## src/rtl/pc_redirect_ctrl.sv

```systemverilog
// PC redirect sequencer: arbitrates EX branches against decode J/JAL and JR,
// holds a JR until its rs operand arrives, and counts redirect cycles.
module pc_redirect_ctrl #(
  parameter int FLUSH_CYCLES = 1,
  parameter int JR_MAX_WAIT  = 3
) (
  input  logic        CLK,
  input  logic        RST,
  input  logic        id_valid,
  input  logic [1:0]  jsel_id,
  input  logic [31:0] j_target,
  input  logic [31:0] jr_target,
  input  logic        jr_rs_ready,
  input  logic        br_taken_ex,
  input  logic [31:0] br_target_ex,
  output logic [1:0]  pc_sel,
  output logic [31:0] redirect_pc,
  output logic        stall_if_id,
  output logic        flush_if_id,
  output logic        flush_id_ex,
  output logic        jr_timeout,
  output logic [15:0] redirect_cnt
);

  localparam logic [2:0] FlushInit = 3'(FLUSH_CYCLES - 1);
  localparam logic [3:0] MaxWait   = 4'(JR_MAX_WAIT);
  localparam bit         UseFlush  = (FLUSH_CYCLES > 1);

  typedef enum logic [1:0] {
    IDLE    = 2'd0,
    JR_WAIT = 2'd1,
    FLUSH   = 2'd2
  } state_e;

  state_e      state_q, state_d;
  logic [2:0]  flush_cnt_q, flush_cnt_d;
  logic [3:0]  wait_cnt_q, wait_cnt_d;
  logic        jr_timeout_q, jr_timeout_d;
  logic [15:0] redirect_cnt_q, redirect_cnt_d;

  logic       isJ;
  logic       isJr;
  logic [3:0] waitInc;

  assign isJ     = id_valid && (jsel_id == 2'd1);
  assign isJr    = id_valid && (jsel_id == 2'd2);
  assign waitInc = (wait_cnt_q == 4'hF) ? 4'hF : wait_cnt_q + 4'd1;

  // A taken EX branch is older than anything in decode, so it wins in every
  // state except FLUSH, where EX holds a bubble or wrong-path instruction.
  always_comb begin
    state_d      = state_q;
    flush_cnt_d  = flush_cnt_q;
    wait_cnt_d   = wait_cnt_q;
    jr_timeout_d = jr_timeout_q;
    pc_sel       = 2'd0;
    redirect_pc  = 32'd0;
    stall_if_id  = 1'b0;
    flush_if_id  = 1'b0;
    flush_id_ex  = 1'b0;

    if (!RST) begin
      if (state_q == FLUSH) begin
        flush_if_id = 1'b1;
        flush_id_ex = 1'b1;
        flush_cnt_d = flush_cnt_q - 3'd1;
        if (flush_cnt_q <= 3'd1) begin
          state_d     = IDLE;
          flush_cnt_d = 3'd0;
        end
      end else if (br_taken_ex) begin
        pc_sel      = 2'd3;
        redirect_pc = br_target_ex;
        flush_if_id = 1'b1;
        flush_id_ex = 1'b1;
        wait_cnt_d  = 4'd0;
        if (UseFlush) begin
          state_d     = FLUSH;
          flush_cnt_d = FlushInit;
        end else begin
          state_d = IDLE;
        end
      end else if (state_q == JR_WAIT) begin
        if (jr_rs_ready) begin
          pc_sel      = 2'd2;
          redirect_pc = jr_target;
          flush_if_id = 1'b1;
          state_d     = IDLE;
          wait_cnt_d  = 4'd0;
        end else begin
          stall_if_id = 1'b1;
          flush_id_ex = 1'b1;
          wait_cnt_d  = waitInc;
          if (waitInc >= MaxWait) jr_timeout_d = 1'b1;
        end
      end else if (isJ) begin
        pc_sel      = 2'd1;
        redirect_pc = j_target;
        flush_if_id = 1'b1;
      end else if (isJr) begin
        if (jr_rs_ready) begin
          pc_sel      = 2'd2;
          redirect_pc = jr_target;
          flush_if_id = 1'b1;
        end else begin
          // The decode cycle that discovers the hazard is the first wait cycle.
          stall_if_id = 1'b1;
          flush_id_ex = 1'b1;
          state_d     = JR_WAIT;
          wait_cnt_d  = 4'd1;
          if (MaxWait <= 4'd1) jr_timeout_d = 1'b1;
        end
      end
    end
  end

  always_comb begin
    redirect_cnt_d = redirect_cnt_q;
    if ((pc_sel != 2'd0) && (redirect_cnt_q != 16'hFFFF)) begin
      redirect_cnt_d = redirect_cnt_q + 16'd1;
    end
  end

  always_ff @(posedge CLK) begin
    if (RST) begin
      state_q        <= IDLE;
      flush_cnt_q    <= 3'd0;
      wait_cnt_q     <= 4'd0;
      jr_timeout_q   <= 1'b0;
      redirect_cnt_q <= 16'd0;
    end else begin
      state_q        <= state_d;
      flush_cnt_q    <= flush_cnt_d;
      wait_cnt_q     <= wait_cnt_d;
      jr_timeout_q   <= jr_timeout_d;
      redirect_cnt_q <= redirect_cnt_d;
    end
  end

  assign jr_timeout   = jr_timeout_q;
  assign redirect_cnt = redirect_cnt_q;

endmodule
```

## config.mk

```make
export PLATFORM = asap7
export DESIGN_NAME = pc_redirect_ctrl
export DESIGN_NICKNAME = d
export VERILOG_FILES = /design/src/rtl/pc_redirect_ctrl.sv
export SDC_FILE = /design/constraint.sdc
export NUM_CORES = 1
export LEC_CHECK = 0
export BUFFER_PORTS_ARGS = -buffer_cell BUFx2_ASAP7_75t_R
export CORE_ASPECT_RATIO = 0.7
export CORE_MARGIN = 3
export CORE_UTILIZATION = 27
export CORNER = BC
export CTS_CLUSTER_DIAMETER = 20
export CTS_CLUSTER_SIZE = 10
export DETAILED_ROUTE_END_ITERATION = 8
export PLACE_DENSITY = 0.67
export SYNTH_ARGS = -nofsm -noshare
export SYNTH_HDL_FRONTEND = slang
export SYNTH_SLANG_ARGS = --single-unit
```

## constraint.sdc

```tcl
# times in ps, capacitances in fF
create_clock -name CLK -period 565 [get_ports CLK]
set_clock_uncertainty 20 [all_clocks]
set_input_delay 141.25 -clock CLK [delete_from_list [all_inputs] [get_ports CLK]]
set_output_delay 141.25 -clock CLK [all_outputs]
set_load 2 [all_outputs]
```

# ---- Word-level counts from Yosys, hierarchy flattened
# Cells that the tools add are included.
dict set report word_totals {
  reg_bits 26
  inputBits 103
  out_inout_bits 54
  word_cells 81
}
dict set report classes {
  addsub 3
  order_cmp 2
  n_eq_ne 12
  muxes 47
  n_bitwise 3
  n_reduce_logical 9
}
# cell n
set op_table {}
lappend op_table {{32-bit two-way mux} 7}
lappend op_table {{2-bit two-way mux} 15}
lappend op_table {{4-bit two-way mux} 7}
lappend op_table {{1-bit two-way mux} 17}
lappend op_table {{16-bit by 1-bit adder with 16-bit output (second input constant)} 1}
lappend op_table {{16-bit != test (second input constant)} 1}
lappend op_table {{5-bit AND reduction} 2}
lappend op_table {{4-bit by 1-bit adder with 4-bit output (second input constant)} 1}
lappend op_table {{2-bit by 1-bit equality test with 1-bit output (second input constant)} 2}
lappend op_table {{2-bit equality test (second input constant)} 2}
lappend op_table {{4-bit equality test (second input constant)} 1}
lappend op_table {{4-bit by 2-bit >= comparator with 1-bit output (second input constant)} 1}
lappend op_table {{4-bit by 1-bit != test with 1-bit output (second input constant)} 1}
lappend op_table {{4-bit by 2-bit != test with 1-bit output (second input constant)} 1}
lappend op_table {{4-bit != test (second input constant)} 1}
lappend op_table {{4-bit AND reduction} 1}
lappend op_table {{4-bit nonzero test} 1}
lappend op_table {{3-bit by 1-bit less-or-equal comparator with 1-bit output (second input constant)} 1}
lappend op_table {{1-bit logical AND} 3}
lappend op_table {{3-bit two-way mux} 1}
lappend op_table {{3-bit by 1-bit != test with 1-bit output (second input constant)} 1}
lappend op_table {{3-bit by 2-bit != test with 1-bit output (second input constant)} 1}
lappend op_table {{1-bit NOT} 3}
lappend op_table {{3-bit nonzero test} 1}
lappend op_table {{3 further kinds} 3}

# ---- Longest topological paths before layout
# Gate-level depths: netlist of run 1.
dict set report depth {
  depth_word 10
  ltp_mapped 7
  depth_no_buf 6
}

# ---- Worst setup path before layout of run 1
# No wires, ideal clock.
dict set report synth_path {
  kind {in2out}
  startpoint {in id_valid}
  endpoint {out redirect_pc[1]}
  t_arrival_ps 252.4
  path_slack_ps 151.3
  stages 6
  path_cell_list {NAND2x1 -> OR2x2 -> AOI21x1 -> BUFx2 -> AO221x1 -> OA211x2}
}
dict set report synth_between {
  elab_chain_cells 7
}
# item line_no
set synth_rtl {}
lappend synth_rtl {{start: declaration} 9} ;# input logic id_valid,
lappend synth_rtl {{1-bit logical AND} 46} ;# assign isJr = id_valid && (jsel_id == 2'd2);
lappend synth_rtl {{32-bit two-way mux} 100} ;# end else if (isJr) begin
lappend synth_rtl {{32-bit two-way mux *} 96} ;# end else if (isJ) begin
lappend synth_rtl {{32-bit two-way mux *} 83} ;# end else if (state_q == JR_WAIT) begin
lappend synth_rtl {{32-bit two-way mux *} 71} ;# end else if (br_taken_ex) begin
lappend synth_rtl {{32-bit two-way mux *} 63} ;# if (state_q == FLUSH) begin
lappend synth_rtl {{32-bit two-way mux *} 62} ;# if (!RST) begin
lappend synth_rtl {{end: declaration} 17} ;# output logic [31:0] redirect_pc,
# Mark *: on every way between the ends. The rest lies on a longest branch, timed or not.

# ---- Worst setup path after layout of run 1
dict set report layout_path {
  startpoint {in jsel_id[0]}
  endpoint {out redirect_pc[25]}
}
dict set report layout_between {
  elab_chain_cells 8
}
# item line_no
set layout_rtl {}
lappend layout_rtl {{start: declaration} 10} ;# input logic [1:0] jsel_id,
lappend layout_rtl {{2-bit equality test} 46}
lappend layout_rtl {{1-bit logical AND} 46}
lappend layout_rtl {{32-bit two-way mux} 100}
lappend layout_rtl {{32-bit two-way mux *} 96}
lappend layout_rtl {{32-bit two-way mux *} 83}
lappend layout_rtl {{32-bit two-way mux *} 71}
lappend layout_rtl {{32-bit two-way mux *} 63}
lappend layout_rtl {{32-bit two-way mux *} 62}
# Marked as above.

==> impl_metrics.json, run 1 <==
{
  "reg2regPathDepth": 5,
  "tns_ps": 0,
  "drc": 0,
  "postCtsSetupRepairBufs": 0,
  "crit_chain": "BUFx2 > AND2x2 > AND3x1 > AO221x1 > OA211x2 > BUFx2",
  "first_pass_iters": 4,
  "hold_violations": 0,
  "design_area_um2": 41.0,
  "postSynthAreaPerCell_um2": 0.123,
  "critPathCaptureType": "output port",
  "cp_max_fo": 32,
  "nets": 482,
  "crit_buf_inv": 2,
  "fill_cells": 523,
  "dr_wl_m4_um": 290,
  "synth_area_um2": 28.6,
  "grt.total_usage": 0.0532,
  "yosysUniqueCellTypes": 29,
  "timing.final.ws_setup_ps": 85.5,
  "ios": 157,
  "reg2reg_slack_ps": 331,
  "ant_nets": 0,
  "p_leak_nw": 23.3,
  "drv_slew": 0,
  "port_buffers": 156,
  "power.density_mw_per_mm2": 3730,
  "cpMaxStageDelayCell": "AND3x1",
  "fin_util": 0.399,
  "path_depth": 6,
  "cts_buffers": 3,
  "clkPwrFrac": 0.239,
  "cts.path.max_buffers": 2,
  "crit_path_frequent_cell": "BUFx2",
  "min_period_ps": 480,
  "antenna_cells": 0,
  "vdd_ir_drop_max_uv": 937,
  "cts_sinks": 22,
  "pre_cts_ws_ps": 88.2,
  "drv_cap": 0,
  "wl_m3_um": 435,
  "critPathLaunch": "jsel_id[0]",
  "p_sw_frac": 0.294,
  "core_um2": 103,
  "viasPerCell": 7.15,
  "max_slew_margin": 0.580,
  "die_h_um": 14.6,
  "slowest_delay_ps": 71,
  "start_util": 0.279,
  "postSynthCellCount": 233,
  "status": "complete, no violations",
  "cts_tree": "done",
  "grt_max_degree": 38,
  "dpl_cell_area_um2": 40.6,
  "drtIter0Drc": 131,
  "post_cts_resized": 0,
  "critical_path_arrival_ps": 318,
  "hp-class": "flip-flop to flip-flop",
  "yosysSeqAreaShare": 0.224,
  "crit_type": "input port to output port",
  "ctsHoldBuffers": 0,
  "total_power_w": 0.000153,
  "dieWidth_um": 18.3,
  "core.rowCount": 31,
  "place_hpwl_um": 1050,
  "area_growth_syn_to_layout_pct": 43.1,
  "routedWlPerCell_um": 2.81,
  "gp_congestion": 0.556,
  "yosys_warnings": 1,
  "grt_pass1_wl_um": 1780,
  "hold_depth": 1,
  "critPathRequiredTime_ps": 404,
  "setup_viol": 0,
  "num_vias": 3147,
  "rsz0062_at_grt": "false",
  "async_flop_share": 0,
  "drive_gt1_frac": 0.622,
  "crit_family": "simple AND/OR/NAND/NOR gates",
  "r2r_start": "redirect_cnt[0]",
  "synth_seq_cells": 22,
  "hold_path_startpoint": "redirect_cnt[8]",
  "p_switching_w": 0.0000449,
  "cts_root_buf": "BUFx4",
  "htreeDepth": 1,
  "seq_power_share": 0.392,
  "clk_latency_ps": 40,
  "cp-start-kind": "input port",
  "overflow": 0,
  "drt-m2-wl_um": 320,
  "wl_um": 1240,
  "p_comb_frac": 0.369,
  "syn_nets": 336,
  "post-route-period-util": 0.849,
  "tightestPinTransition_ps": 134,
  "die-area_um2": 268,
  "clk_pin_slew_ps": 19,
  "ys.flop_type": "DFFHQNx1",
  "grt_pass1_vias": 3101,
  "fmax_mhz": 2090,
  "p_int_w": 0.000108
}
cell usage in the layout, fill, tap and decap left out:
master / netlist / layout
OR2x2: 2 / 2
OR4x2: 4 / 4
AO221x1: 33 / 33
OR5x1: 2 / 2
BUFx4f: 1 / 1
NOR2x1: 4 / 4
AND3x1: 8 / 8
OAI22x1: 1 / 1
OR4x1: 3 / 3
BUFx2: 18 / 156
AO22x1: 2 / 2
AND2x2: 5 / 5
AOI21x1: 5 / 5
OR3x4: 3 / 3
BUFx4: 0 / 3
DFFHQNx1: 22 / 22
OAI21x1: 8 / 8
NAND2x1: 2 / 2
INVx1: 28 / 28
NOR3x1: 2 / 2
AND3x2: 1 / 1
AO21x1: 11 / 11
BUFx3: 0 / 7
OR2x4: 2 / 2
OA21x2: 7 / 7
AOI22x1: 1 / 1
OR3x1: 7 / 7
OA211x2: 42 / 42
AO31x2: 2 / 2
AOI211x1: 4 / 4
power by group through the flow:
stage | clock network [W] | logic, W | registers (W)
final | 0.0000365 | 0.0000564 | 0.0000599
after global routing | 0.0000389 | 0.0000594 | 0.0000599
after CTS | 0.0000373 | 0.0000568 | 0.0000599
after detailed placement | 0 | 0.0000567 | 0.0000622
after global placement | 0 | 0.0000562 | 0.0000622
after floorplan | 0 | 0.0000312 | 0.0000621
layout make-up:
type | instances | area [µm²] | area share
clock buffers | 4 | 0.423 | 0.0103
inverters | 28 | 1.22 | 0.0299
multi-input cells | 161 | 19.1 | 0.467
flip-flops and latches | 22 | 6.42 | 0.157
well taps | 62 | 1.81 | 0.0441
repair buffers | 163 | 12.0 | 0.292
state kept, by name, indices dropped and copies added (netlist names):
signal        cells
redirect_cnt     16
state_q           1
wait_cnt_q        4
jr_timeout        1
routing by layer:
layer	global-route usage	part of all wire
M7	0	0
M6	0	0
M5	0.0466	0.15
M4	0.0627	0.23
M3	0.0808	0.35
M2	0.0802	0.26
worst register-to-register path, stage delays in order, from the launching register on:
cell and delay, ps:
DFFHQNx1 46, OR4x1 45, OR4x2 45, OR5x1 40, OAI21x1 11, AND3x2 21
per-stage QoR:
step / hold slack [ps] / instances
finish: 25.2 / 440
floorplan: 21.9 / 233
global route: 27.3 / 440
global placement: 24.0 / 436
CTS: 25.2 / 440
detailed placement: 24.7 / 436
kinds of logic after synthesis:
logic type	after synthesis	share of synthesized area
AND/OR/NAND/NOR	45	0.157
buffers and inverters	50	0.108
flip-flops	22	0.224
AO/OA/AOI/OAI	116	0.511
synthesized netlist by cell type (2+ instances only):
cell type / count / area, µm²
AND2x2: 5 / 0.437
AND3x1: 8 / 0.700
AO21x1: 11 / 0.962
AO221x1: 33 / 4.81
AO22x1: 2 / 0.262
AO31x2: 2 / 0.467
AOI211x1: 4 / 0.700
AOI21x1: 5 / 0.583
BUFx2: 18 / 1.31
BUFx6f: 3 / 0.437
DFFHQNx1: 22 / 6.42
INVx1: 28 / 1.22
NAND2x1: 2 / 0.175
NOR2x1: 4 / 0.350
NOR3x1: 2 / 0.321
OA211x2: 42 / 4.90
OA21x2: 7 / 0.714
OAI21x1: 8 / 0.933
OR2x2: 2 / 0.175
OR2x4: 2 / 0.233
OR3x1: 7 / 0.612
OR3x4: 3 / 0.394
OR4x1: 3 / 0.306
OR4x2: 4 / 0.467
OR5x1: 2 / 0.233
final timing paths:
check / end
hold / removal: redirect_cnt[8]
setup reg to reg: redirect_cnt[13]
setup / recovery: redirect_pc[25]
hold reg to reg: redirect_cnt[8]
(Power assumes the default switching activity.)
==> inputs of run 2 (changes only) <==
PLACE_DENSITY = 0.69   (was 0.67)
clock period = 440 ps   (was 565 ps; I/O delays follow)
==> impl_metrics.json, run 2 (synthesis results as in run 1) <==
{
  "status": "complete, no violations",
  "ios": 157,
  "gp_congestion": 0.563,
  "largest_register_ff_count": 16,
  "rsz0062_at_grt": "false",
  "setup_viol": 0,
  "power.density_mw_per_mm2": 4630,
  "p_leak_nw": 23.4,
  "hold_violations": 0,
  "tightestPinTransition_ps": 67.1,
  "placed_cells": 437,
  "first_pass_iters": 4,
  "cts.path.max_buffers": 2,
  "crit_type": "input port to output port",
  "routedWlPerCell_um": 2.78,
  "dpl_cell_area_um2": 40.7,
  "cp-start-kind": "input port",
  "cts_root_buf": "BUFx4",
  "r2r-end": "redirect_cnt[13]",
  "dr_wl_m4_um": 300,
  "crit_family": "compound AO/OA/AOI/OAI gates",
  "core_um2": 103,
  "final_common_cell": "BUFx2",
  "start_util": 0.279,
  "drv_cap": 0,
  "drtIter0Drc": 164,
  "cp_max_fo": 32,
  "regArea_um2": 6.42,
  "antenna_cells": 0,
  "grt_max_degree": 37,
  "reg2regPathDepth": 5,
  "core.rowCount": 31,
  "post-route-period-util": 0.917,
  "wl_um": 1220,
  "hold_depth": 1,
  "drc": 0,
  "total_power_w": 0.000190,
  "die_h_um": 14.6,
  "crit_buf_inv": 3,
  "hp-class": "flip-flop to flip-flop",
  "critPathRequiredTime_ps": 310,
  "max_slew_margin": 0.790,
  "area_growth_syn_to_layout_pct": 43.2,
  "ctsHoldBuffers": 0,
  "vdd_ir_drop_max_uv": 1270,
  "grt.total_usage": 0.0521,
  "cpMaxStageDelayCell": "BUFx3",
  "dieWidth_um": 18.3,
  "final_cells": 440,
  "slowest_delay_ps": 30,
  "fill_cells": 524,
  "cts_buffers": 3,
  "grt_pass1_wl_um": 1740,
  "postCtsSetupRepairBufs": 0,
  "crit_path_frequent_cell": "BUFx2",
  "cts_sinks": 22,
  "multi_input_area_um2": 19.1,
  "hold_end": "redirect_cnt[8]",
  "wl_m3_um": 436,
  "viasPerCell": 7.31,
  "clk_latency_ps": 40,
  "place_hpwl_um": 1060,
  "drive_gt1_frac": 0.622,
  "ant_nets": 0,
  "drv_slew": 0,
  "top_layer": "M5",
  "critical_path_arrival_ps": 274,
  "reg2reg_slack_ps": 206,
  "crit_chain": "BUFx2 > NAND2x1 > OR2x2 > AOI21x1 > BUFx3 > AO221x1 > OA211x2 > BUFx2",
  "clk_pin_slew_ps": 18,
  "critPathCaptureType": "output port",
  "post_cts_resized": 0,
  "die-area_um2": 268,
  "port_buffers": 156,
  "drt-m2-wl_um": 309,
  "tns_ps": 0,
  "nets": 483,
  "grt_pass1_vias": 3096,
  "min_period_ps": 404,
  "design_area_um2": 41.0,
  "fmax_mhz": 2480,
  "overflow": 0,
  "final_cell_mix": "BUFx2, OA211x2, AO221x1",
  "cts_tree": "done",
  "num_vias": 3216,
  "r2r_start": "redirect_cnt[0]",
  "htreeDepth": 1,
  "fin_util": 0.400,
  "hold_path_startpoint": "redirect_cnt[8]"
}
## run 2: cell count changes in the layout (fill, tap and decap cells not counted)
cell,delta
BUFx4f,-1
BUFx6f,+1
## run 2: how the worst max path moves through the flow
stage	start	end	slack, ps	cells past startpoint
after floorplan	id_valid	redirect_pc[1]	89	6
after global placement	id_valid	redirect_pc[24]	43	8
after detailed placement	id_valid	redirect_pc[29]	42	8
after CTS	id_valid	redirect_pc[30]	40	8
after global routing	id_valid	redirect_pc[23]	31	8
final	id_valid	redirect_pc[30]	36	8
## run 2: per-layer routing
layer / up-vias / GRT usage
M7: - / 0
M6: 0 / 0
M3: 289 / 0.0794
M1: 1214 / -
M4: 102 / 0.0651
M5: 0 / 0.0419
M2: 1611 / 0.0780
## run 2: power breakdown
group / internal [W] / leakage, nW / switching (W)
clock: 0.0000166 / 0.228 / 0.0000236
sequential: 0.0000760 / 3.62 / 0.000000936
combinational: 0.0000408 / 19.5 / 0.0000319
total: 0.000133 / 23.4 / 0.0000565
## run 2: per-stage QoR
stage          setup WS [ps]  hold slack [ps]
2_1_floorplan           88.8             21.9
3_3_place_gp            43.1             24.3
3_5_place_dp            41.7             24.8
4_1_cts                 40.4             25.1
5_1_grt                 31.2             27.0
6_report                36.3             25.8
## run 2: cell type report
type / instances / area share
multi-input combinational: 161 / 0.466
timing repair buffer: 164 / 0.296
sequential: 22 / 0.156
tap: 62 / 0.0441
inverter: 28 / 0.0299
clock buffer: 3 / 0.00747
## run 2: worst register-to-register path, stage by stage (launching register included)
cell      delay, ps
DFFHQNx1         46
OR4x1            45
OR4x2            45
OR5x1            40
OAI21x1          11
AND3x2           21
==> inputs of run 3 (changes only) <==
CTS_CLUSTER_SIZE = 40   (was 10)
SETUP_SLACK_MARGIN = 40.0   (was unset)
==> impl_metrics.json, run 3 (synthesis results as in run 1) <==
{
  "status": "complete, no violations",
  "crit_path_frequent_cell": "BUFx2",
  "r2r-end": "redirect_cnt[13]",
  "grt_use_m2": 0.0780,
  "cts_buffers": 3,
  "hold_path_startpoint": "redirect_cnt[15]",
  "drv_cap": 0,
  "dr_wl_m4_um": 293,
  "largest_register_ff_count": 16,
  "cp_max_fo": 32,
  "critical_path_arrival_ps": 265,
  "die-area_um2": 268,
  "grtUsagem3": 0.0794,
  "crit_chain": "BUFx2 > NAND2x1 > OR2x2 > AOI21x1 > BUFx6f > AO221x1 > OA211x2 > BUFx2",
  "core.rowCount": 31,
  "p_leak_nw": 23.5,
  "use_m4": 0.0651,
  "grt.total_usage": 0.0521,
  "port_buffers": 156,
  "crit_type": "input port to output port",
  "cts_sinks": 22,
  "hold_violations": 0,
  "drive_gt1_frac": 0.624,
  "critPathRequiredTime_ps": 310,
  "drt-m2-wl_um": 319,
  "first_pass_iters": 4,
  "die_h_um": 14.6,
  "overflow": 0,
  "core_um2": 103,
  "gp_congestion": 0.563,
  "drtIter0Drc": 154,
  "wl_m3_um": 436,
  "area_growth_syn_to_layout_pct": 43.5,
  "nets": 483,
  "cts_tree": "done",
  "vdd_ir_drop_max_uv": 1270,
  "hp-class": "flip-flop to flip-flop",
  "grt_pass1_wl_um": 1740,
  "fmax_mhz": 2530,
  "cpMaxStageDelayCell": "AO221x1",
  "cp-start-kind": "input port",
  "hold_depth": 1,
  "tightestPinTransition_ps": 59.1,
  "dieWidth_um": 18.3,
  "cts.path.max_buffers": 2,
  "final_common_cell": "BUFx2",
  "rsz0062_at_grt": "false",
  "ios": 157,
  "setup_viol": 0,
  "routedWlPerCell_um": 2.79,
  "crit_buf_inv": 3,
  "post-route-period-util": 0.897,
  "drc": 0,
  "power.density_mw_per_mm2": 4630,
  "grt_pass1_vias": 3096,
  "clk_pin_slew_ps": 18,
  "start_util": 0.279,
  "antenna_cells": 0,
  "fin_util": 0.400,
  "min_period_ps": 395,
  "fill_cells": 523,
  "ant_nets": 0,
  "postCtsSetupRepairBufs": 0,
  "critPathCaptureType": "output port",
  "cts_root_buf": "BUFx4",
  "drv_slew": 0,
  "slowest_delay_ps": 27,
  "hold_end": "redirect_cnt[15]",
  "wl_um": 1230,
  "num_vias": 3200,
  "grt_max_degree": 37,
  "r2r_start": "redirect_cnt[0]",
  "final_cell_mix": "BUFx2, OA211x2, AO221x1",
  "crit_family": "compound AO/OA/AOI/OAI gates",
  "reg2regPathDepth": 5,
  "busiest_layer": "M3",
  "place_hpwl_um": 1060,
  "reg2reg_slack_ps": 206,
  "htreeDepth": 1,
  "viasPerCell": 7.27,
  "max_slew_margin": 0.815,
  "clk_latency_ps": 40,
  "tns_ps": 0
}
## run 3: cell types whose count changed in the layout (fill, tap and decap cells not counted)
cell    before  now
INVx1       28   27
INVx2        0    1
BUFx6f       1    2
BUFx3        7    6
## run 3: metrics by stage
step                instance area, µm²  hold WS, ps  std cells  worst slack, ps  power, W
finish                            41.1         26.0        440             45.2  0.000190
global route                      41.1         27.0        440             43.6  0.000196
CTS                               41.0         25.1        440             40.4  0.000191
detailed placement                40.7         24.8        437             41.7  0.000153
global placement                  40.7         24.3        437             43.1  0.000152
floorplan                         28.6         21.9        233             88.8  0.000120
## run 3: per-layer routing
metal  part of all wire  vias to the layer above
M1                    -                     1214
M2                 0.26                     1628
M3                 0.36                      254
M4                 0.24                      104
M5                 0.14                        0
M6                    0                        0
M7                    0                        -
## run 3: timing repair
item	4_1_cts	5_1_grt
gates resized for setup	0	4
hold buffers	0	0
endpoints found under the setup margin	0	32
## run 3: final cells by class
cell class	instances	area (µm²)	area share
Tap cell	62	1.81	0.0440
Clock buffer	3	0.306	0.00745
Inverter	28	1.24	0.0302
Multi-Input combinational cell	161	19.1	0.466
Sequential cell	22	6.42	0.156
Timing Repair Buffer	164	12.2	0.297
## run 3: how the worst max path moves through the flow
stage               startpoint               to  cells after the start
global route          id_valid  redirect_pc[23]                      8
finish                id_valid  redirect_pc[30]                      8
global placement      id_valid  redirect_pc[24]                      8
detailed placement    id_valid  redirect_pc[29]                      8
floorplan             id_valid   redirect_pc[1]                      6
CTS                   id_valid  redirect_pc[30]                      8
## run 3: report_power, final
| part | total [W] | switching, W | internal [W] |
|---|---|---|---|
| logic | 0.0000729 | 0.0000321 | 0.0000409 |
| registers | 0.0000770 | 0.000000937 | 0.0000760 |
| clock network | 0.0000402 | 0.0000236 | 0.0000166 |
